--- config.mk ---
export PLATFORM = asap7
export DESIGN_NAME = wash_phase_timer
export DESIGN_NICKNAME = d
export VERILOG_FILES = /design/src/rtl/wm_pkg.sv /design/src/rtl/tick_prescaler.sv /design/src/rtl/wash_phase_timer.sv
export SDC_FILE = /design/constraint.sdc
export NUM_CORES = 1
export LEC_CHECK = 0
export BUFFER_PORTS_ARGS = -buffer_cell BUFx2_ASAP7_75t_R
export CAP_MARGIN = 10
export CORE_MARGIN = 2
export CORE_UTILIZATION = 30
export CORNER = BC
export DETAILED_ROUTE_END_ITERATION = 7
export SYNTH_ARGS = -nofsm -noshare
export SYNTH_HDL_FRONTEND = slang
export SYNTH_HIERARCHICAL = 1
export SYNTH_MINIMUM_KEEP_SIZE = 0
export SYNTH_SLANG_ARGS = --single-unit
export TNS_END_PERCENT = 50
--- constraint.sdc ---
# times in ps, capacitances in fF
create_clock -name clk -period 960 [get_ports clk]
set_input_delay 48 -clock clk [delete_from_list [all_inputs] [get_ports clk]]
set_output_delay 48 -clock clk [all_outputs]
set_load 5 [all_outputs]
--- src/rtl/wm_pkg.sv ---
// Shared definitions for the washing machine controller and its phase timer.
// phase_e is the one phase encoding both blocks agree on; the DEF_*
// constants are the production phase durations in one-second ticks.
package wm_pkg;

  typedef enum logic [2:0] {
    PH_IDLE      = 3'd0,
    PH_SOAK_LOW  = 3'd1,
    PH_SOAK_HIGH = 3'd2,
    PH_WASH_LOW  = 3'd3,
    PH_WASH_HIGH = 3'd4,
    PH_RINSE     = 3'd5,
    PH_SPIN      = 3'd6,
    PH_DRAIN     = 3'd7
  } phase_e;

  localparam int DEF_TICK_DIV    = 50_000_000;
  localparam int DEF_T_SOAK_LOW  = 600;
  localparam int DEF_T_SOAK_HIGH = 1200;
  localparam int DEF_T_WASH_LOW  = 900;
  localparam int DEF_T_WASH_HIGH = 1800;
  localparam int DEF_T_RINSE     = 600;
  localparam int DEF_T_SPIN      = 300;
  localparam int DEF_T_DRAIN     = 120;

endpackage

--- src/rtl/tick_prescaler.sv ---
// Divides the system clock down to the timer tick rate.
// Ports:
//   clk  - system clock
//   rst  - synchronous active-high reset, clears the count
//   en   - advance the count this cycle; when low the partial tick is held
//   clr  - restart the count at 0 (takes priority over en)
//   tick - high for the one enabled cycle in which the count is TICK_DIV-1
module tick_prescaler #(
  parameter int TICK_DIV = 50_000_000
) (
  input  logic clk,
  input  logic rst,
  input  logic en,
  input  logic clr,
  output logic tick
);

  // A divide-by-1 still needs a one-bit register; it just never leaves 0.
  localparam int PW = (TICK_DIV > 1) ? $clog2(TICK_DIV) : 1;

  logic [PW-1:0] cnt_q;
  logic [PW-1:0] cnt_d;

  assign tick = en && (cnt_q == PW'(TICK_DIV - 1));

  // Wrap on the tick cycle so the next tick is exactly TICK_DIV enabled
  // cycles later; a disabled cycle simply keeps the partial count.
  always_comb begin
    cnt_d = cnt_q;
    if (clr) begin
      cnt_d = '0;
    end else if (tick) begin
      cnt_d = '0;
    end else if (en) begin
      cnt_d = cnt_q + 1'b1;
    end
  end

  always_ff @(posedge clk) begin
    if (rst) begin
      cnt_q <= '0;
    end else begin
      cnt_q <= cnt_d;
    end
  end

endmodule

--- src/rtl/wash_phase_timer.sv ---
// Phase-duration timer feeding the timer_* done inputs of washing_machine.
// It decodes the controller's one-hot phase outputs, loads the duration of
// each newly entered phase, counts it down in prescaled ticks and raises the
// matching timer_* flag once the phase has run its time.
// Ports:
//   clk, rst              - clock and synchronous active-high reset
//   pause                 - freezes countdown and prescaler
//   idle .. drain         - phase indicators from the controller
//   timer_soak_low .. timer_drain - per-phase elapsed flags
//   remaining             - ticks left in the current phase
//   phase_err             - more than one phase indicator is high
module wash_phase_timer
  import wm_pkg::*;
#(
  parameter int TICK_DIV    = DEF_TICK_DIV,
  parameter int CNT_W       = 16,
  parameter int T_SOAK_LOW  = DEF_T_SOAK_LOW,
  parameter int T_SOAK_HIGH = DEF_T_SOAK_HIGH,
  parameter int T_WASH_LOW  = DEF_T_WASH_LOW,
  parameter int T_WASH_HIGH = DEF_T_WASH_HIGH,
  parameter int T_RINSE     = DEF_T_RINSE,
  parameter int T_SPIN      = DEF_T_SPIN,
  parameter int T_DRAIN     = DEF_T_DRAIN
) (
  input  logic             clk,
  input  logic             rst,
  input  logic             pause,
  input  logic             idle,
  input  logic             soak_low,
  input  logic             soak_high,
  input  logic             wash_low,
  input  logic             wash_high,
  input  logic             rinse,
  input  logic             spin,
  input  logic             drain,
  output logic             timer_soak_low,
  output logic             timer_soak_high,
  output logic             timer_wash_low,
  output logic             timer_wash_high,
  output logic             timer_rinse,
  output logic             timer_spin,
  output logic             timer_drain,
  output logic [CNT_W-1:0] remaining,
  output logic             phase_err
);

  localparam longint DUR_LIMIT = longint'(1) << CNT_W;

  if (TICK_DIV < 1) begin : g_bad_div
    $error("wash_phase_timer: TICK_DIV must be at least 1");
  end

  if (T_SOAK_LOW >= DUR_LIMIT || T_SOAK_HIGH >= DUR_LIMIT ||
      T_WASH_LOW >= DUR_LIMIT || T_WASH_HIGH >= DUR_LIMIT ||
      T_RINSE >= DUR_LIMIT || T_SPIN >= DUR_LIMIT || T_DRAIN >= DUR_LIMIT) begin : g_bad_dur
    $error("wash_phase_timer: a phase duration does not fit in CNT_W bits");
  end

  function automatic logic [CNT_W-1:0] phaseDuration(input phase_e ph);
    logic [CNT_W-1:0] dur;
    dur = '0;
    case (ph)
      PH_SOAK_LOW:  dur = CNT_W'(T_SOAK_LOW);
      PH_SOAK_HIGH: dur = CNT_W'(T_SOAK_HIGH);
      PH_WASH_LOW:  dur = CNT_W'(T_WASH_LOW);
      PH_WASH_HIGH: dur = CNT_W'(T_WASH_HIGH);
      PH_RINSE:     dur = CNT_W'(T_RINSE);
      PH_SPIN:      dur = CNT_W'(T_SPIN);
      PH_DRAIN:     dur = CNT_W'(T_DRAIN);
      default:      dur = '0;
    endcase
    return dur;
  endfunction

  logic [7:0]       phaseIn;
  logic [3:0]       nHigh;
  phase_e           phaseDec;
  logic             decValid;
  logic             load;
  logic             counting;
  logic             tick;
  logic [CNT_W-1:0] loadDur;

  phase_e           phase_q, phase_d;
  logic [CNT_W-1:0] cnt_q, cnt_d;
  logic             done_q, done_d;

  // Bit index of each indicator equals its phase_e code, so the position of
  // the single high bit is the phase. idle alone and nothing-high both land
  // on PH_IDLE.
  assign phaseIn = {drain, spin, rinse, wash_high, wash_low, soak_high, soak_low, idle};

  always_comb begin
    nHigh    = '0;
    phaseDec = PH_IDLE;
    for (int i = 0; i < 8; i++) begin
      nHigh = nHigh + {3'b000, phaseIn[i]};
    end
    for (int i = 1; i < 8; i++) begin
      if (phaseIn[i]) begin
        phaseDec = phase_e'(3'(i));
      end
    end
  end

  assign decValid  = (nHigh < 4'd2);
  assign phase_err = !decValid;
  assign load      = decValid && (phaseDec != phase_q);
  assign counting  = decValid && (phase_q != PH_IDLE) && !pause && !done_q;
  assign loadDur   = phaseDuration(phaseDec);

  tick_prescaler #(
    .TICK_DIV(TICK_DIV)
  ) u_prescaler (
    .clk (clk),
    .rst (rst),
    .en  (counting),
    .clr (load),
    .tick(tick)
  );

  // A phase change always wins over a tick on the same edge, so a phase left
  // right as its time runs out never flashes its timer_* flag. A zero-length
  // working phase is complete the moment it is entered.
  always_comb begin
    phase_d = phase_q;
    cnt_d   = cnt_q;
    done_d  = done_q;
    if (load) begin
      phase_d = phaseDec;
      cnt_d   = loadDur;
      done_d  = (phaseDec != PH_IDLE) && (loadDur == '0);
    end else if (tick && (cnt_q != '0)) begin
      cnt_d = cnt_q - 1'b1;
      if (cnt_q == CNT_W'(1)) begin
        done_d = 1'b1;
      end
    end
  end

  always_ff @(posedge clk) begin
    if (rst) begin
      phase_q <= PH_IDLE;
      cnt_q   <= '0;
      done_q  <= 1'b0;
    end else begin
      phase_q <= phase_d;
      cnt_q   <= cnt_d;
      done_q  <= done_d;
    end
  end

  assign remaining       = cnt_q;
  assign timer_soak_low  = done_q && (phase_q == PH_SOAK_LOW)  && !phase_err;
  assign timer_soak_high = done_q && (phase_q == PH_SOAK_HIGH) && !phase_err;
  assign timer_wash_low  = done_q && (phase_q == PH_WASH_LOW)  && !phase_err;
  assign timer_wash_high = done_q && (phase_q == PH_WASH_HIGH) && !phase_err;
  assign timer_rinse     = done_q && (phase_q == PH_RINSE)     && !phase_err;
  assign timer_spin      = done_q && (phase_q == PH_SPIN)      && !phase_err;
  assign timer_drain     = done_q && (phase_q == PH_DRAIN)     && !phase_err;

endmodule

--- asap7_excerpts/config.mk ---
# From asap7/config.mk (excerpt)
# A value set with ?= is a default, which the design's own settings replace.
export DONT_USE_CELLS          = *x1p*_ASAP7* *xp*_ASAP7*
export DONT_USE_CELLS          += SDF* ICG*
export IO_PLACER_H             ?= M4
export IO_PLACER_V             ?= M5
export MIN_ROUTING_LAYER       ?= M2
export MIN_CLK_ROUTING_LAYER   ?= M4
export MAX_ROUTING_LAYER       ?= M7
--- asap7_excerpts/tech.lef ---
# From asap7/lef/asap7_tech_1x_201209.lef (excerpt)
LAYER M2
  TYPE ROUTING ;
  DIRECTION HORIZONTAL ;
  WIDTH 0.018 ;
  PITCH 0.045 0.036 ;
END M2
LAYER M3
  TYPE ROUTING ;
  DIRECTION VERTICAL ;
  PITCH 0.036 ;
  WIDTH 0.018 ;
END M3
LAYER M4
  TYPE ROUTING ;
  DIRECTION HORIZONTAL ;
  PITCH 0.048 ;
  WIDTH 0.024 ;
END M4
LAYER M5
  TYPE ROUTING ;
  DIRECTION VERTICAL ;
  PITCH 0.048 ;
  WIDTH 0.024 ;
END M5
LAYER M6
  TYPE ROUTING ;
  DIRECTION HORIZONTAL ;
  PITCH 0.064 ;
  WIDTH 0.032 ;
END M6
LAYER M7
  TYPE ROUTING ;
  DIRECTION VERTICAL ;
  PITCH 0.064 ;
  WIDTH 0.032 ;
  TYPE ROUTING ;
  DIRECTION VERTICAL ;
END M7
# From asap7/lef/asap7sc7p5t_28_R_1x_220121a.lef (excerpt)
SITE asap7sc7p5t
  CLASS CORE ;
  SIZE 0.054 BY 0.270 ;
END asap7sc7p5t
--- asap7_excerpts/setRC.tcl ---
# From asap7/setRC.tcl (excerpt)
# Resistance in kohm and capacitance in fF, per um of wire. Final timing uses extracted values instead.
set_layer_rc -layer M2 -resistance 4.62311E-02 -capacitance 1.84542E-01
set_layer_rc -layer M3 -resistance 3.63251E-02 -capacitance 1.53955E-01
set_layer_rc -layer M4 -resistance 2.03083E-02 -capacitance 1.89434E-01
set_layer_rc -layer M5 -resistance 1.93005E-02 -capacitance 1.71593E-01
set_layer_rc -layer M6 -resistance 1.18619E-02 -capacitance 1.76146E-01
set_layer_rc -layer M7 -resistance 1.25311E-02 -capacitance 1.47030E-01
set_wire_rc -signal -resistance 3.23151E-02 -capacitance 1.73323E-01
set_wire_rc -clock -resistance 5.13971E-02 -capacitance 1.44549E-01
--- asap7_excerpts/cells.lib ---
/* Parts of the Liberty data used for synthesis and timing (excerpt, values as in the source).
   Cells: for some kinds of gate, the type with the most total area after synthesis (run 1). Some
   cells of the worst setup path after synthesis (run 1) are included. Some of that path's arcs have
   their delay table, with only the index points near the path's slews and loads. Of an arc's
   conditions, only those that set its delay on the path are kept. Units and nominal conditions, the
   same in each file, are given once. Everything else is left out. */
/* asap7/lib/NLDM/asap7sc7p5t_INVBUF_RVT_FF_nldm_220122.lib.gz */
library (asap7sc7p5t_INVBUF_RVT_FF_nldm_211120) {
  delay_model : table_lookup;
  capacitive_load_unit (1,ff);
  leakage_power_unit : "1pW";
  time_unit : "1ps";
  voltage_unit : "1V";
  input_threshold_pct_fall : 50;
  input_threshold_pct_rise : 50;
  nom_temperature : 0;
  nom_voltage : 0.77;
  output_threshold_pct_fall : 50;
  output_threshold_pct_rise : 50;
  slew_lower_threshold_pct_fall : 10;
  slew_lower_threshold_pct_rise : 10;
  slew_upper_threshold_pct_fall : 90;
  slew_upper_threshold_pct_rise : 90;
  operating_conditions (PVT_0P77V_0C) {
    process : 1;
    temperature : 0;
    voltage : 0.77;
  }
  lu_table_template (delay_template_7x7_x1) {
    variable_1 : input_net_transition;
    variable_2 : total_output_net_capacitance;
  }
  cell (BUFx6f_ASAP7_75t_R) {
    area : 0.1458;
    pin (Y) {
      direction : output;
      function : "A";
      max_capacitance : 184.32;
      timing () {
        related_pin : "A";
        timing_sense : positive_unate;
        timing_type : combinational;
        cell_fall (delay_template_7x7_x1) {
          index_1 ("5, 10, 20");
          index_2 ("2.88, 5.76, 11.52, 23.04");
          values ( \
            "11.6621, 13.293, 16.0337, 20.8956", \
            "13.3651, 14.9841, 17.745, 22.5971", \
            "16.4406, 18.0847, 20.795, 25.6444" \
          );
        }
      }
    }
    pin (A) {
      direction : input;
      capacitance : 1.33316;
      rise_capacitance : 1.33316;
      fall_capacitance : 1.32962;
    }
  }
  cell (INVx1_ASAP7_75t_R) {
    area : 0.04374;
    pin (Y) {
      direction : output;
      function : "!A";
      max_capacitance : 46.08;
      timing () {
        related_pin : "A";
        timing_sense : negative_unate;
        timing_type : combinational;
        cell_rise (delay_template_7x7_x1) {
          index_1 ("5, 10");
          index_2 ("0.72, 1.44, 2.88");
          values ( \
            "5.14806, 7.10554, 10.9386", \
            "6.61307, 8.77241, 12.5882" \
          );
        }
      }
    }
    pin (A) {
      direction : input;
      capacitance : 0.683716;
      rise_capacitance : 0.683678;
      fall_capacitance : 0.683716;
    }
  }
}
/* asap7/lib/NLDM/asap7sc7p5t_OA_RVT_FF_nldm_211120.lib.gz */
library (asap7sc7p5t_OA_RVT_FF_nldm_211120) {
  lu_table_template (delay_template_7x7_x1) {
    variable_1 : input_net_transition;
    variable_2 : total_output_net_capacitance;
  }
  cell (OA211x2_ASAP7_75t_R) {
    area : 0.11664;
    pin (Y) {
      direction : output;
      function : "(A1 * B * C) + (A2 * B * C)";
      max_capacitance : 92.16;
      timing () {
        related_pin : "B";
        timing_sense : positive_unate;
        timing_type : combinational;
        when : "(A1 * !A2 * C)";
        cell_rise (delay_template_7x7_x1) {
          index_1 ("5, 10, 20");
          index_2 ("1.44, 2.88");
          values ( \
            "19.9853, 22.859", \
            "21.0047, 23.8775", \
            "23.1398, 26.0131" \
          );
        }
      }
    }
    pin (A1) {
      direction : input;
      capacitance : 0.541166;
      rise_capacitance : 0.536639;
      fall_capacitance : 0.541166;
    }
    pin (A2) {
      direction : input;
      capacitance : 0.570419;
      rise_capacitance : 0.570067;
      fall_capacitance : 0.570419;
    }
    pin (B) {
      direction : input;
      capacitance : 0.437017;
      rise_capacitance : 0.437017;
      fall_capacitance : 0.430291;
    }
    pin (C) {
      direction : input;
      capacitance : 0.447261;
      rise_capacitance : 0.447261;
      fall_capacitance : 0.439142;
    }
  }
}
/* asap7/lib/NLDM/asap7sc7p5t_SIMPLE_RVT_FF_nldm_211120.lib.gz */
library (asap7sc7p5t_SIMPLE_RVT_FF_nldm_250407) {
  lu_table_template (delay_template_7x7) {
    variable_1 : input_net_transition;
    variable_2 : total_output_net_capacitance;
  }
  cell (AND2x2_ASAP7_75t_R) {
    area : 0.08748;
    pin (Y) {
      direction : output;
      function : "(A * B)";
      max_capacitance : 92.16;
      timing () {
        related_pin : "B";
        timing_sense : positive_unate;
        timing_type : combinational;
        cell_rise (delay_template_7x7) {
          index_1 ("5, 10, 20");
          index_2 ("1.44, 2.88");
          values ( \
            "14.5526, 17.064", \
            "16.0074, 18.5079", \
            "18.674, 21.1732" \
          );
        }
      }
    }
    pin (A) {
      direction : input;
      capacitance : 0.565527;
      rise_capacitance : 0.565527;
      fall_capacitance : 0.554236;
    }
    pin (B) {
      direction : input;
      capacitance : 0.577011;
      rise_capacitance : 0.576139;
      fall_capacitance : 0.577011;
    }
  }
  cell (AND3x1_ASAP7_75t_R) {
    area : 0.08748;
    cell_leakage_power : 64.4823;
    leakage_power () {
      value : 64.4823;
    }
    pin (Y) {
      direction : output;
      function : "(A * B * C)";
      max_capacitance : 46.08;
    }
    pin (A) {
      direction : input;
      capacitance : 0.653322;
      rise_capacitance : 0.652422;
      fall_capacitance : 0.653322;
    }
    pin (B) {
      direction : input;
      capacitance : 0.612447;
      rise_capacitance : 0.612447;
      fall_capacitance : 0.601276;
    }
    pin (C) {
      direction : input;
      capacitance : 0.645417;
      rise_capacitance : 0.645417;
      fall_capacitance : 0.633478;
    }
  }
  cell (FAx1_ASAP7_75t_R) {
    area : 0.20412;
    pin (CON) {
      direction : output;
      function : "(!A * !B) + (!A * !CI) + (!B * !CI)";
      max_capacitance : 46.08;
    }
    pin (SN) {
      direction : output;
      function : "(A * B * !CI) + (A * !B * CI) + (!A * B * CI) + (!A * !B * !CI)";
      max_capacitance : 46.08;
      timing () {
        related_pin : "A";
        timing_sense : positive_unate;
        timing_type : combinational;
        when : "(!B * CI)";
        cell_rise (delay_template_7x7) {
          index_1 ("5, 10");
          index_2 ("0.72, 1.44, 2.88");
          values ( \
            "25.6584, 34.4309, 51.8447", \
            "26.6939, 35.513, 52.9564" \
          );
        }
      }
    }
    pin (A) {
      direction : input;
      capacitance : 2.04328;
      rise_capacitance : 2.04328;
      fall_capacitance : 2.0414;
    }
    pin (B) {
      direction : input;
      capacitance : 2.24198;
      rise_capacitance : 2.23871;
      fall_capacitance : 2.24198;
    }
    pin (CI) {
      direction : input;
      capacitance : 1.65129;
      rise_capacitance : 1.64904;
      fall_capacitance : 1.65129;
    }
  }
  cell (OR3x1_ASAP7_75t_R) {
    area : 0.08748;
    pin (Y) {
      direction : output;
      function : "(A) + (B) + (C)";
      max_capacitance : 46.08;
      timing () {
        related_pin : "B";
        timing_sense : positive_unate;
        timing_type : combinational;
        cell_fall (delay_template_7x7) {
          index_1 ("10, 20, 40");
          index_2 ("0.72, 1.44, 2.88");
          values ( \
            "20.2748, 22.8326, 27.0857", \
            "22.4748, 25.0305, 29.2927", \
            "25.9875, 28.6273, 33.0291" \
          );
        }
      }
    }
    pin (A) {
      direction : input;
      capacitance : 0.653695;
      rise_capacitance : 0.653695;
      fall_capacitance : 0.652467;
    }
    pin (B) {
      direction : input;
      capacitance : 0.613187;
      rise_capacitance : 0.60146;
      fall_capacitance : 0.613187;
    }
    pin (C) {
      direction : input;
      capacitance : 0.646268;
      rise_capacitance : 0.633163;
      fall_capacitance : 0.646268;
    }
  }
  cell (XNOR2x2_ASAP7_75t_R) {
    area : 0.16038;
    cell_leakage_power : 154.365;
    leakage_power () {
      value : 154.365;
    }
    pin (Y) {
      direction : output;
      function : "(A * B) + (!A * !B)";
      max_capacitance : 92.16;
      timing () {
        related_pin : "B";
        timing_sense : negative_unate;
        timing_type : combinational;
        when : "!A";
        cell_fall (delay_template_7x7) {
          index_1 ("5, 10, 20");
          index_2 ("1.44, 2.88");
          values ( \
            "24.56, 27.1547", \
            "25.7601, 28.3497", \
            "27.6704, 30.2613" \
          );
        }
      }
    }
    pin (A) {
      direction : input;
      capacitance : 1.08224;
      rise_capacitance : 1.07583;
      fall_capacitance : 1.08224;
    }
    pin (B) {
      direction : input;
      capacitance : 1.01434;
      rise_capacitance : 1.01434;
      fall_capacitance : 0.918217;
    }
  }
}
/* asap7/lib/NLDM/asap7sc7p5t_SEQ_RVT_FF_nldm_220123.lib */
library (asap7sc7p5t_SEQ_RVT_FF_nldm_220123) {
  cell (DFFHQNx1_ASAP7_75t_R) {
    area : 0.2916;
    leakage_power () {
      value : 150.698;
    }
    pin (QN) {
      direction : output;
      function : "IQN";
      max_capacitance : 46.08;
    }
    pin (CLK) {
      direction : input;
      capacitance : 0.52201;
      rise_capacitance : 0.517449;
      fall_capacitance : 0.52201;
    }
    pin (D) {
      direction : input;
      capacitance : 0.62135;
      rise_capacitance : 0.62135;
      fall_capacitance : 0.619256;
    }
    ff (IQN,IQNN) {
      clocked_on : "CLK";
      next_state : "!D";
    }
  }
}
## Word level (Yosys, flattened, before mapping)

Index checks and enable logic that the tools add are counted.

- Input bits: 11
- Logic and storage cells: 77
- Output and inout port bits: 24
- Register bits after elaboration: 46

- Reductions and logical operators: 33
- Multiplexer cells: 13
- $lt $le $gt $ge: 1
- Eq/ne operators: 17
- Add/subtract/negate cells: 9

Operator list:

| operator | count |
|---|---|
| case mux 11 bit (6 select lines) | 1 |
| two-way mux 16 bit | 2 |
| adder 26 x 1 -> 26 bit, second input constant | 1 |
| == test 26 bit, second input constant | 1 |
| == test 3 bit, second input constant | 8 |
| logical AND 1 bit | 21 |
| two-way mux 3 bit | 6 |
| adder 4 x 1 -> 4 bit | 4 |
| == test 16 x 1 -> 1 bit, second input constant | 1 |
| zero test 16 bit | 1 |
| nonzero test 16 bit | 1 |
| subtractor 16 x 1 -> 16 bit, second input constant | 1 |
| == test 3 x 2 -> 1 bit, second input constant | 4 |
| == test 3 x 1 -> 1 bit, second input constant | 2 |
| nonzero test 3 bit | 2 |
| adder 3 x 1 -> 4 bit | 1 |
| < comparator 4 x 2 -> 1 bit, second input constant | 1 |
| two-way mux 1 bit | 4 |
| nonzero test 2 bit | 2 |
| adder 2 x 1 -> 3 bit | 1 |
| zero test 1 bit | 3 |
| != test 3 bit | 1 |
| OR reduction 3 bit | 1 |
| adder 1 x 1 -> 2 bit | 1 |
| 2 further kinds | 2 |

## Depth between registers and ports, before layout

Gate-level depths: netlist (run 1).

- Depth after elaboration: 15
- Depth in mapped cells: 18
- Gate-level depth less buffers: 17

## Hierarchy

The synthesis (run 1) kept the hierarchy.

By module, submodules not included:

| module | seq. area each (µm²) | times used | cells an instance | area an instance (µm²) |
|---|---|---|---|---|
| wash_phase_timer | 5.832 | 1 | 193 | 22.337 |
| tick_prescaler | 7.582 | 1 | 141 | 20.033 |

## Worst setup path after synthesis (run 1)

No wires, ideal clock.

- Path type: input to register
- Start point: input idle
- End point: register cnt_q[7] (netlist: remaining[7])
- Arrival time: 390.1 ps
- Path slack: 559.8 ps
- Library setup time: 10.1 ps
- Path buffers: 1
- Data required time: 949.9 ps
- Stages on the path: 17
- Path through: FAx1 > INVx1 > OR3x1 > AOI221x1 > INVx2 > OR4x1 > INVx1 > INVx1 > OR5x2 > OR2x2 > BUFx6f > NOR2x1 > AND2x2 > OA211x2 > AND2x2 > XNOR2x2 > OA211x2

- Word-level cells in the longest chain between the ends: 14
- Elaborated cells on any way between the ends: 16
- Those cells by class: 7 x add/sub; 1 x order compare; 1 x mux; 7 x reduce/logical

RTL lines:

| item | line | RTL |
|---|---|---|
| start, declared | wash_phase_timer.sv:28 | `input logic idle,` |
| adder 1 x 1 -> 2 bit | wash_phase_timer.sv:97 | `nHigh = nHigh + {3'b000, phaseIn[i]};` |
| adder 2 x 1 -> 3 bit | wash_phase_timer.sv:97 |  |
| adder 3 x 1 -> 4 bit | wash_phase_timer.sv:97 |  |
| adder 4 x 1 -> 4 bit (4 in a row) | wash_phase_timer.sv:97 |  |
| < comparator 4 x 2 -> 1 bit | wash_phase_timer.sv:106 | `assign decValid = (nHigh < 4'd2);` |
| logical AND 1 bit (3 in a row) | wash_phase_timer.sv:109 | `assign counting = decValid && (phase_q != PH_IDLE) && !pause && !done_q;` |
| via counting | wash_phase_timer.sv:80 | `logic counting;` |
| logical AND 1 bit | tick_prescaler.sv:24 | `assign tick = en && (cnt_q == PW'(TICK_DIV - 1));` |
| via tick | wash_phase_timer.sv:81 | `logic tick;` |
| logical AND 1 bit | wash_phase_timer.sv:133 | `end else if (tick && (cnt_q != '0)) begin` |
| nonzero test 2 bit (no source line) | -- |  |
| end signal, assigned | wash_phase_timer.sv:148 | `cnt_q <= cnt_d;` |
| end, declared | wash_phase_timer.sv:85 | `logic [CNT_W-1:0] cnt_q, cnt_d;` |

The timed path passes the listed nets, and every way through them passes these cells.
A chain may end at the register's enable or synchronous reset.

## Final worst setup path (run 1)

- Start point: input wash_low
- End point: register cnt_q[13] (netlist: remaining[13])

- Word-level cells in the longest chain between the ends: 12
- Elaborated cells on any way between the ends: 20
- Those cells by class: 5 x add/sub; 1 x order compare; 1 x eq/ne; 6 x mux; 7 x reduce/logical

RTL lines:

| item | line | RTL |
|---|---|---|
| start, declared | wash_phase_timer.sv:31 | `input logic wash_low,` |
| adder 3 x 1 -> 4 bit | wash_phase_timer.sv:97 |  |
| adder 4 x 1 -> 4 bit (4 in a row) | wash_phase_timer.sv:97 |  |
| < comparator 4 x 2 -> 1 bit | wash_phase_timer.sv:106 |  |
| logical AND 1 bit (3 in a row) | wash_phase_timer.sv:109 |  |
| via counting | wash_phase_timer.sv:80 |  |
| logical AND 1 bit | tick_prescaler.sv:24 |  |
| via tick | wash_phase_timer.sv:81 |  |
| logical AND 1 bit | wash_phase_timer.sv:133 |  |
| nonzero test 2 bit (no source line) | -- |  |

The timed path passes the listed nets, and every way through them passes these cells.

## Cells and area after synthesis (run 1), for the excerpt's cell types

Instances and area:

| cell type | count | total area (µm²) |
|---|---|---|
| DFFHQNx1 | 46 | 13.414 |
| XNOR2x2 | 14 | 2.245 |
| AND3x1 | 25 | 2.187 |
| OR3x1 | 19 | 1.662 |
| INVx1 | 34 | 1.487 |
| AND2x2 | 12 | 1.050 |
| OA211x2 | 7 | 0.816 |
| BUFx6f | 5 | 0.729 |
| FAx1 | 1 | 0.204 |
| other types (28) | 171 | 18.575 |
| all cells | 334 | 42.369 |

## Slew, load and delay along the worst setup path after synthesis (run 1)

No wires, ideal clock.

- Path type: input to register
- Input arrival: 48.0 ps

Arcs:

| cell type | pins | edges | slew at the input (ps) | load (fF) | cell delay (ps) |
|---|---|---|---|---|---|
| FAx1 | A->SN | rise->rise | 0.0 | 0.68 | 24.2 |
| INVx1 | A->Y | rise->fall | 24.5 | 1.86 | 12.1 |
| OR3x1 | B->Y | fall->fall | 14.9 | 0.93 | 22.1 |
| AOI221x1 | A2->Y | fall->rise | 9.7 | 2.61 | 18.9 |
| INVx2 | A->Y | rise->fall | 30.0 | 6.61 | 17.4 |
| OR4x1 | C->Y | fall->fall | 22.3 | 0.68 | 27.9 |
| INVx1 | A->Y | fall->rise | 9.8 | 1.76 | 9.5 |
| INVx1 | A->Y | rise->fall | 13.0 | 4.41 | 15.8 |
| OR5x2 | A->Y | fall->fall | 23.8 | 3.46 | 41.3 |
| OR2x2 | B->Y | fall->fall | 19.6 | 1.33 | 20.4 |
| BUFx6f | A->Y | fall->fall | 8.2 | 6.20 | 14.6 |
| NOR2x1 | A->Y | fall->rise | 8.7 | 4.97 | 18.8 |
| AND2x2 | A->Y | rise->rise | 32.7 | 0.87 | 18.0 |
| OA211x2 | B->Y | rise->rise | 7.4 | 1.59 | 20.8 |
| AND2x2 | B->Y | rise->rise | 10.9 | 1.01 | 15.5 |
| XNOR2x2 | B->Y | rise->fall | 7.6 | 0.57 | 23.6 |
| OA211x2 | A2->Y | fall->fall | 6.8 | 0.62 | 21.1 |

- Arrival time: 390.1 ps
- Data required time: 949.9 ps
- Path slack: 559.8 ps

==> results of run 1 <==
## placed cells by master (no fill, tap or decap), types with 2 or more instances in the layout
cell type and count:
OR4x2 3, NAND2x1 21, OR5x1 4, BUFx2 34
DFFHQNx1 46, OR3x4 2, AND2x4 10, NOR2x1 8
OR4x1 18, OR3x1 19, OAI21x1 9, AO21x1 13
AOI211x1 5, INVx3 2, BUFx4 5, OR2x2 12
AND3x2 9, OA211x2 7, XOR2x2 7, NAND3x1 2
AND3x1 25, AND5x1 5, INVx2 2, AND2x2 12
INVx1 34, XNOR2x2 14, OA21x2 12, AOI21x1 8
AND4x1 5
## synthesized netlist by cell type, types with 5 or more instances
cell / instances
OR3x1: 19
BUFx2: 8
AND4x1: 5
OR2x2: 12
AND2x4: 10
OR4x1: 18
INVx1: 34
AOI21x1: 8
BUFx6f: 5
DFFHQNx1: 46
OA211x2: 7
NOR2x1: 8
XOR2x2: 7
AO21x1: 13
XNOR2x2: 14
NAND2x1: 21
AOI211x1: 5
AND5x1: 5
OA21x2: 12
AND2x2: 12
AND3x1: 25
AND3x2: 9
OAI21x1: 9
## logic make-up after synthesis
kind of cell / Yosys count / synth area share, %
AND/OR/NAND/NOR: 157 / 36.55
AO/OA/AOI/OAI: 58 / 15.97
buffers and inverters: 50 / 7.089
flip-flops: 46 / 31.66
XOR/XNOR: 21 / 7.949
adder cells (fa/ha/maj): 2 / 0.7915
## state kept, by name, summed over array words and instances, names as in the netlist
signal,cells
u_prescaler/cnt_q,26
phase_q,3
done_q,1
remaining,16
## layer usage
metal  vias up  track usage, %  share of wire, %
M7           -               0                 0
M1        1222               -                 -
M4          23           1.122               6.9
M6           0               0                 0
M2        1635           9.783                45
M5           0           1.421               2.8
M3         120           7.691                46
## worst max-delay path, cell delays in order
cell and delay (ps):
BUFx2 21, FAx1 31, INVx1 13, OR3x1 23, AOI221x1 20, INVx2 10, OR4x1 27, INVx1 10
INVx1 17, OR5x2 44, OR2x2 29, NOR2x1 24, AND3x1 36, AND3x1 24, XNOR2x2 22, AND2x2 14
## area by class of cell
class	instances	share of cell area, %
tap	86	5.367
clock buffer	6	1.342
clock inverter	2	0.3120
inverter	36	3.432
multi-input combinational	238	55.54
timing repair buffer	34	5.304
sequential	46	28.71
## how the worst max path moves through the flow
stage	startpoint	to
2_1_floorplan	idle	remaining[7]$_SDFFE_PP0P_
3_3_place_gp	wash_low	remaining[7]$_SDFFE_PP0P_
3_5_place_dp	wash_low	remaining[7]$_SDFFE_PP0P_
4_1_cts	wash_low	remaining[13]$_SDFFE_PP0P_
5_1_grt	wash_low	remaining[3]$_SDFFE_PP0P_
6_report	wash_low	remaining[13]$_SDFFE_PP0P_
## per-stage QoR
step,setup WS (ps),util [%]
floorplan,559.8,-
global placement,533.1,33.47
detailed placement,528.0,33.47
CTS,580.3,34.03
global route,563.6,34.03
finish,579.1,34.03
## power breakdown
group / internal [W] / leakage, nW / total, W / switching [W]
sequential: 0.0000730 / 7.59 / 0.0000743 / 0.00000132
clock: 0.0000162 / 0.565 / 0.0000414 / 0.0000252
combinational: 0.00000748 / 22.3 / 0.0000182 / 0.0000107
total: 0.0000966 / 30.5 / 0.000134 / 0.0000373
==> results.json, run 1 <==
{
  "status": "finished, final reports clean",
  "vias_per_cell": 6.696,
  "drv_slew": 0,
  "ctsResizeCount": 0,
  "rsz0062_at_grt": "no",
  "tightest_slew_ps": 72.43,
  "synth.distinct_cells": 37,
  "synthTopCellsByArea": "DFFHQNx1 32%, XNOR2x2 5.3%, AND3x1 5.2%",
  "track_usage_pct": 4.109,
  "final_cells": 448,
  "max-cap-violations": 0,
  "yosysSeqAreaShare_pct": 31.66,
  "drive_gt1_share_pct": 37.57,
  "timing.rr.end": "remaining[13]$_SDFFE_PP0P_",
  "nNetsFinal": 373,
  "portBuffers": 34,
  "clock-sinks": 46,
  "syn_nets": 346,
  "tns_ps": 0,
  "hold-worst-slack_ps": 20.72,
  "initial_utilization_pct": 30.86,
  "ir_drop_mv": 0.6334,
  "p_leak_nw": 30.50,
  "hold_path_end": "remaining[5]$_SDFFE_PP0P_",
  "clockRootBuffer": "BUFx4",
  "required_ps": 996,
  "maxSlewHeadroom_pct": 77.37,
  "reg2reg_setup_slack_ps": 621,
  "worstHoldPathCells": 2,
  "crit_type": "in -> reg",
  "stdcell_area_sq_um": 46.73,
  "syn_area_sq_um": 42.37,
  "numCtsBuffers": 5,
  "grt-ovfl-total": 0,
  "io_pins": 35,
  "yosysWarnings": 33,
  "hp-class": "in -> reg",
  "clockBufferDepth": 2,
  "dr_wl_m3_um": 380,
  "remaining_drc_errors": 0,
  "multi_input_area_sq_um": 25.95,
  "syn_area_per_cell_sq_um": 0.1269,
  "hold_violations": 0,
  "period_share_pct": 39.68,
  "synthCells": 334,
  "setup.worst_path.start_class": "input port",
  "cellPowerDensity_mw_per_mm2": 2866,
  "finalPower_w": 0.0001339,
  "grt_pass1_vias": 2730,
  "clock_latency_ps": 44,
  "hpwl_um": 647.2,
  "routed-wl-m4_um": 57,
  "clk_pin_slew_ps": 21,
  "routedWlPerCell_um": 1.857,
  "cts_tree": "built",
  "die_y_um": 15.88,
  "die_w_um": 15.88,
  "grt_pass1_wl_mm": 1.337,
  "ff_latch_area_sq_um": 13.41,
  "reg2reg_depth": 11,
  "fin_skew_ps": 3.293,
  "grt_max_degree": 24,
  "die_area_sq_um": 252.3,
  "n_antenna_cell": 0,
  "m2_length_um": 371,
  "hp-start": "rst",
  "drt-pass1-iter-count": 4,
  "final-setup-viol-count": 0,
  "crit_fanout": 8,
  "rr_startpoint": "phase_q[0]$_SDFFE_PP0P_",
  "place.gp.congestion": 0.5506,
  "cts_setup_buffers": 0,
  "fmax_mhz": 2625,
  "rows": 43,
  "cp.arrival_ps": 417,
  "crit_path_end_kind": "flip-flop",
  "vias": 3000,
  "htreeDepth": 2,
  "period_needed_ps": 380.9,
  "drt_iter0_drc": 66,
  "ys_async_sr_fraction_pct": 0,
  "n_fill_cell": 680,
  "ys_ff_latch": 46,
  "synth_top_area_share_pct": 31.66,
  "ant_nets": 0,
  "placed_cells": 440,
  "dpl_cell_area_sq_um": 45.96,
  "cts.hold.buffers_added": 0,
  "syn2layout_area_growth_pct": 10.29,
  "wl_um": 832,
  "yosysTopAreaCell": "DFFHQNx1",
  "synthFlopType": "DFFHQNx1",
  "core_sq_um": 137.3
}
Power figures use the tool's default switching activity.
==> run 2, diff against run 1 <==
clock period = 350 ps   (was 960 ps; I/O delays follow)
==> run 2 against run 1 <==
Compared with the run above:
- via count is 1.9% higher
- non-clock buffer count is 12 higher
- clock skew is 0.15 ps lower
- hold slack worse by 16 ps
- total power grew to 2.8 times the previous value
- global-route usage is 0.061 points higher
- first-iteration DRC count is 23% higher
- critical path type unchanged
==> results.json, run 2 (synthesis results as in run 1) <==
{
  "hold_path_end": "remaining[5]$_SDFFE_PP0P_",
  "reg2reg_depth": 14,
  "hp-class": "in -> reg",
  "rsz0062_at_grt": "no",
  "final_cell_mix": "46 x DFFHQNx1, 36 x BUFx2, 32 x INVx1",
  "final-setup-viol-count": 0,
  "grt_pass1_wl_mm": 1.376,
  "hp-start": "rst",
  "stdcell_area_sq_um": 47.87,
  "ant_nets": 0,
  "wl_um": 849,
  "numCtsBuffers": 5,
  "nNetsFinal": 385,
  "io_pins": 35,
  "core_sq_um": 137.3,
  "maxSlewHeadroom_pct": 76.77,
  "clock-sinks": 46,
  "vias_per_cell": 6.648,
  "fmax_mhz": 3308,
  "cts_setup_buffers": 0,
  "track_usage_pct": 4.170,
  "largest_reg_flops": 26,
  "grt-ovfl-total": 0,
  "cellPowerDensity_mw_per_mm2": 7748,
  "routedWlPerCell_um": 1.846,
  "required_ps": 387,
  "multi_input_area_sq_um": 26.03,
  "crit_type": "in -> reg",
  "fin_skew_ps": 3.138,
  "tightest_slew_ps": 74.33,
  "die_y_um": 15.88,
  "grt_max_degree": 23,
  "n_antenna_cell": 0,
  "portBuffers": 34,
  "die_w_um": 15.88,
  "syn2layout_area_growth_pct": 12.97,
  "initial_utilization_pct": 30.86,
  "place.gp.congestion": 0.5472,
  "die_area_sq_um": 252.3,
  "drt-pass1-iter-count": 4,
  "rr_startpoint": "phase_q[2]$_SDFFE_PP0P_",
  "ir_drop_mv": 1.916,
  "cts.hold.buffers_added": 2,
  "reg2reg_setup_slack_ps": 53,
  "crit_path_max_incr_delay_ps": 39,
  "p_leak_nw": 32.04,
  "clk_pin_slew_ps": 22,
  "clockBufferDepth": 2,
  "crit_start": "soak_low",
  "cts_tree": "built",
  "final_common_cell": "DFFHQNx1",
  "crit_path_end_kind": "flip-flop",
  "ctsResizeCount": 0,
  "crit_fanout": 7,
  "crit_chain": "BUFx2 > FAx1 > INVx1 > OR3x1 > AOI221x1 > INVx2 > OR4x1 > INVx2 > INVx3 > OR5x2 > OR2x2 > NOR2x2 > AND3x1 > INVx1 > AO21x2 > XNOR2x2 > NAND2x1 > AOI21x1 > BUFx2",
  "grt_pass1_vias": 2830,
  "rows": 43,
  "clockRootBuffer": "BUFx4",
  "max-cap-violations": 0,
  "clock_latency_ps": 44,
  "drive_gt1_share_pct": 40.64,
  "largest_register": "u_prescaler/cnt_q",
  "cpMaxStageDelayCell": "OR5x2",
  "worstHoldPathCells": 3,
  "setup.worst_path.start_class": "input port",
  "drv_slew": 0,
  "htreeDepth": 2,
  "vias": 3058,
  "fin_util_pct": 34.86,
  "ff_latch_area_sq_um": 13.41,
  "dpl_cell_area_sq_um": 46.95,
  "n_fill_cell": 683,
  "drt_iter0_drc": 81,
  "status": "finished, final reports clean",
  "timing.rr.end": "remaining[2]$_SDFFE_PP0P_",
  "period_needed_ps": 302.3,
  "cp.arrival_ps": 339,
  "hpwl_um": 663.6,
  "period_share_pct": 86.37,
  "hold_violations": 0,
  "remaining_drc_errors": 0
}
-- run 2: changes by cell type in the layout (fill, tap and decap cells not counted) --
cell,before,now
NOR2x2,0,1
BUFx3,0,10
NOR2x1,8,7
INVx1,34,32
INVx2,2,3
INVx3,2,3
AO21x1,13,12
AO21x2,0,1
BUFx2,34,36
-- run 2: area by class of cell --
| class | count | area share, % |
|---|---|---|
| Sequential cell | 46 | 28.02 |
| Clock inverter | 2 | 0.3046 |
| Clock buffer | 6 | 1.310 |
| Inverter | 36 | 3.442 |
| Tap cell | 86 | 5.239 |
| Multi-Input combinational cell | 238 | 54.37 |
| Timing Repair Buffer | 46 | 7.310 |
-- run 2: critical path: cells and delay by family --
family | cells | cell delay (ps)
buf+inv | 7 | 71
xor+xnor | 1 | 22
simple gates | 7 | 151
compound gates | 3 | 48
fa+ha+maj | 1 | 27
-- run 2: stage by stage --
step           instances  setup slack (ps)  TNS [ps]  hold WS [ps]  power [W]
2_1_floorplan        334            -9.875    -25.73         13.31  0.0002554
3_3_place_gp         450             2.705         0         39.11  0.0002642
5_1_grt              460             38.68         0         4.419  0.0003790
6_report             460             47.69         0         4.336  0.0003709
4_1_cts              460             48.78         0         3.934  0.0003716
3_5_place_dp         450             1.557         0         40.53  0.0002643
-- run 2: worst max-delay path by stage --
stage | end | slack (ps) | cells after the start
floorplan | remaining[7]$_SDFFE_PP0P_ | -10 | 17
global placement | remaining[7]$_SDFFE_PP0P_ | 3 | 17
detailed placement | remaining[7]$_SDFFE_PP0P_ | 2 | 17
CTS | remaining[2]$_SDFFE_PP0P_ | 49 | 19
global route | remaining[2]$_SDFFE_PP0P_ | 39 | 19
finish | remaining[2]$_SDFFE_PP0P_ | 48 | 19
-- run 2: report_power, final --
| part | leakage (nW) | internal [W] | switching [W] | total, W |
|---|---|---|---|---|
| Clock | 0.565 | 0.0000444 | 0.0000700 | 0.000114 |
| Sequential | 7.59 | 0.000200 | 0.00000265 | 0.000203 |
| Combinational | 23.9 | 0.0000225 | 0.0000312 | 0.0000537 |
-- run 2: metal layers --
| metal | track usage (%) | wire (um) | up-vias |
|---|---|---|---|
| M2 | 9.634 | 368 | 1670 |
| M4 | 1.280 | 57 | 24 |
| M6 | 0 | 0 | 0 |
| M3 | 8.164 | 406 | 118 |
| M5 | 1.159 | 18 | 0 |
| M1 | - | - | 1246 |
| M7 | 0 | 0 | - |
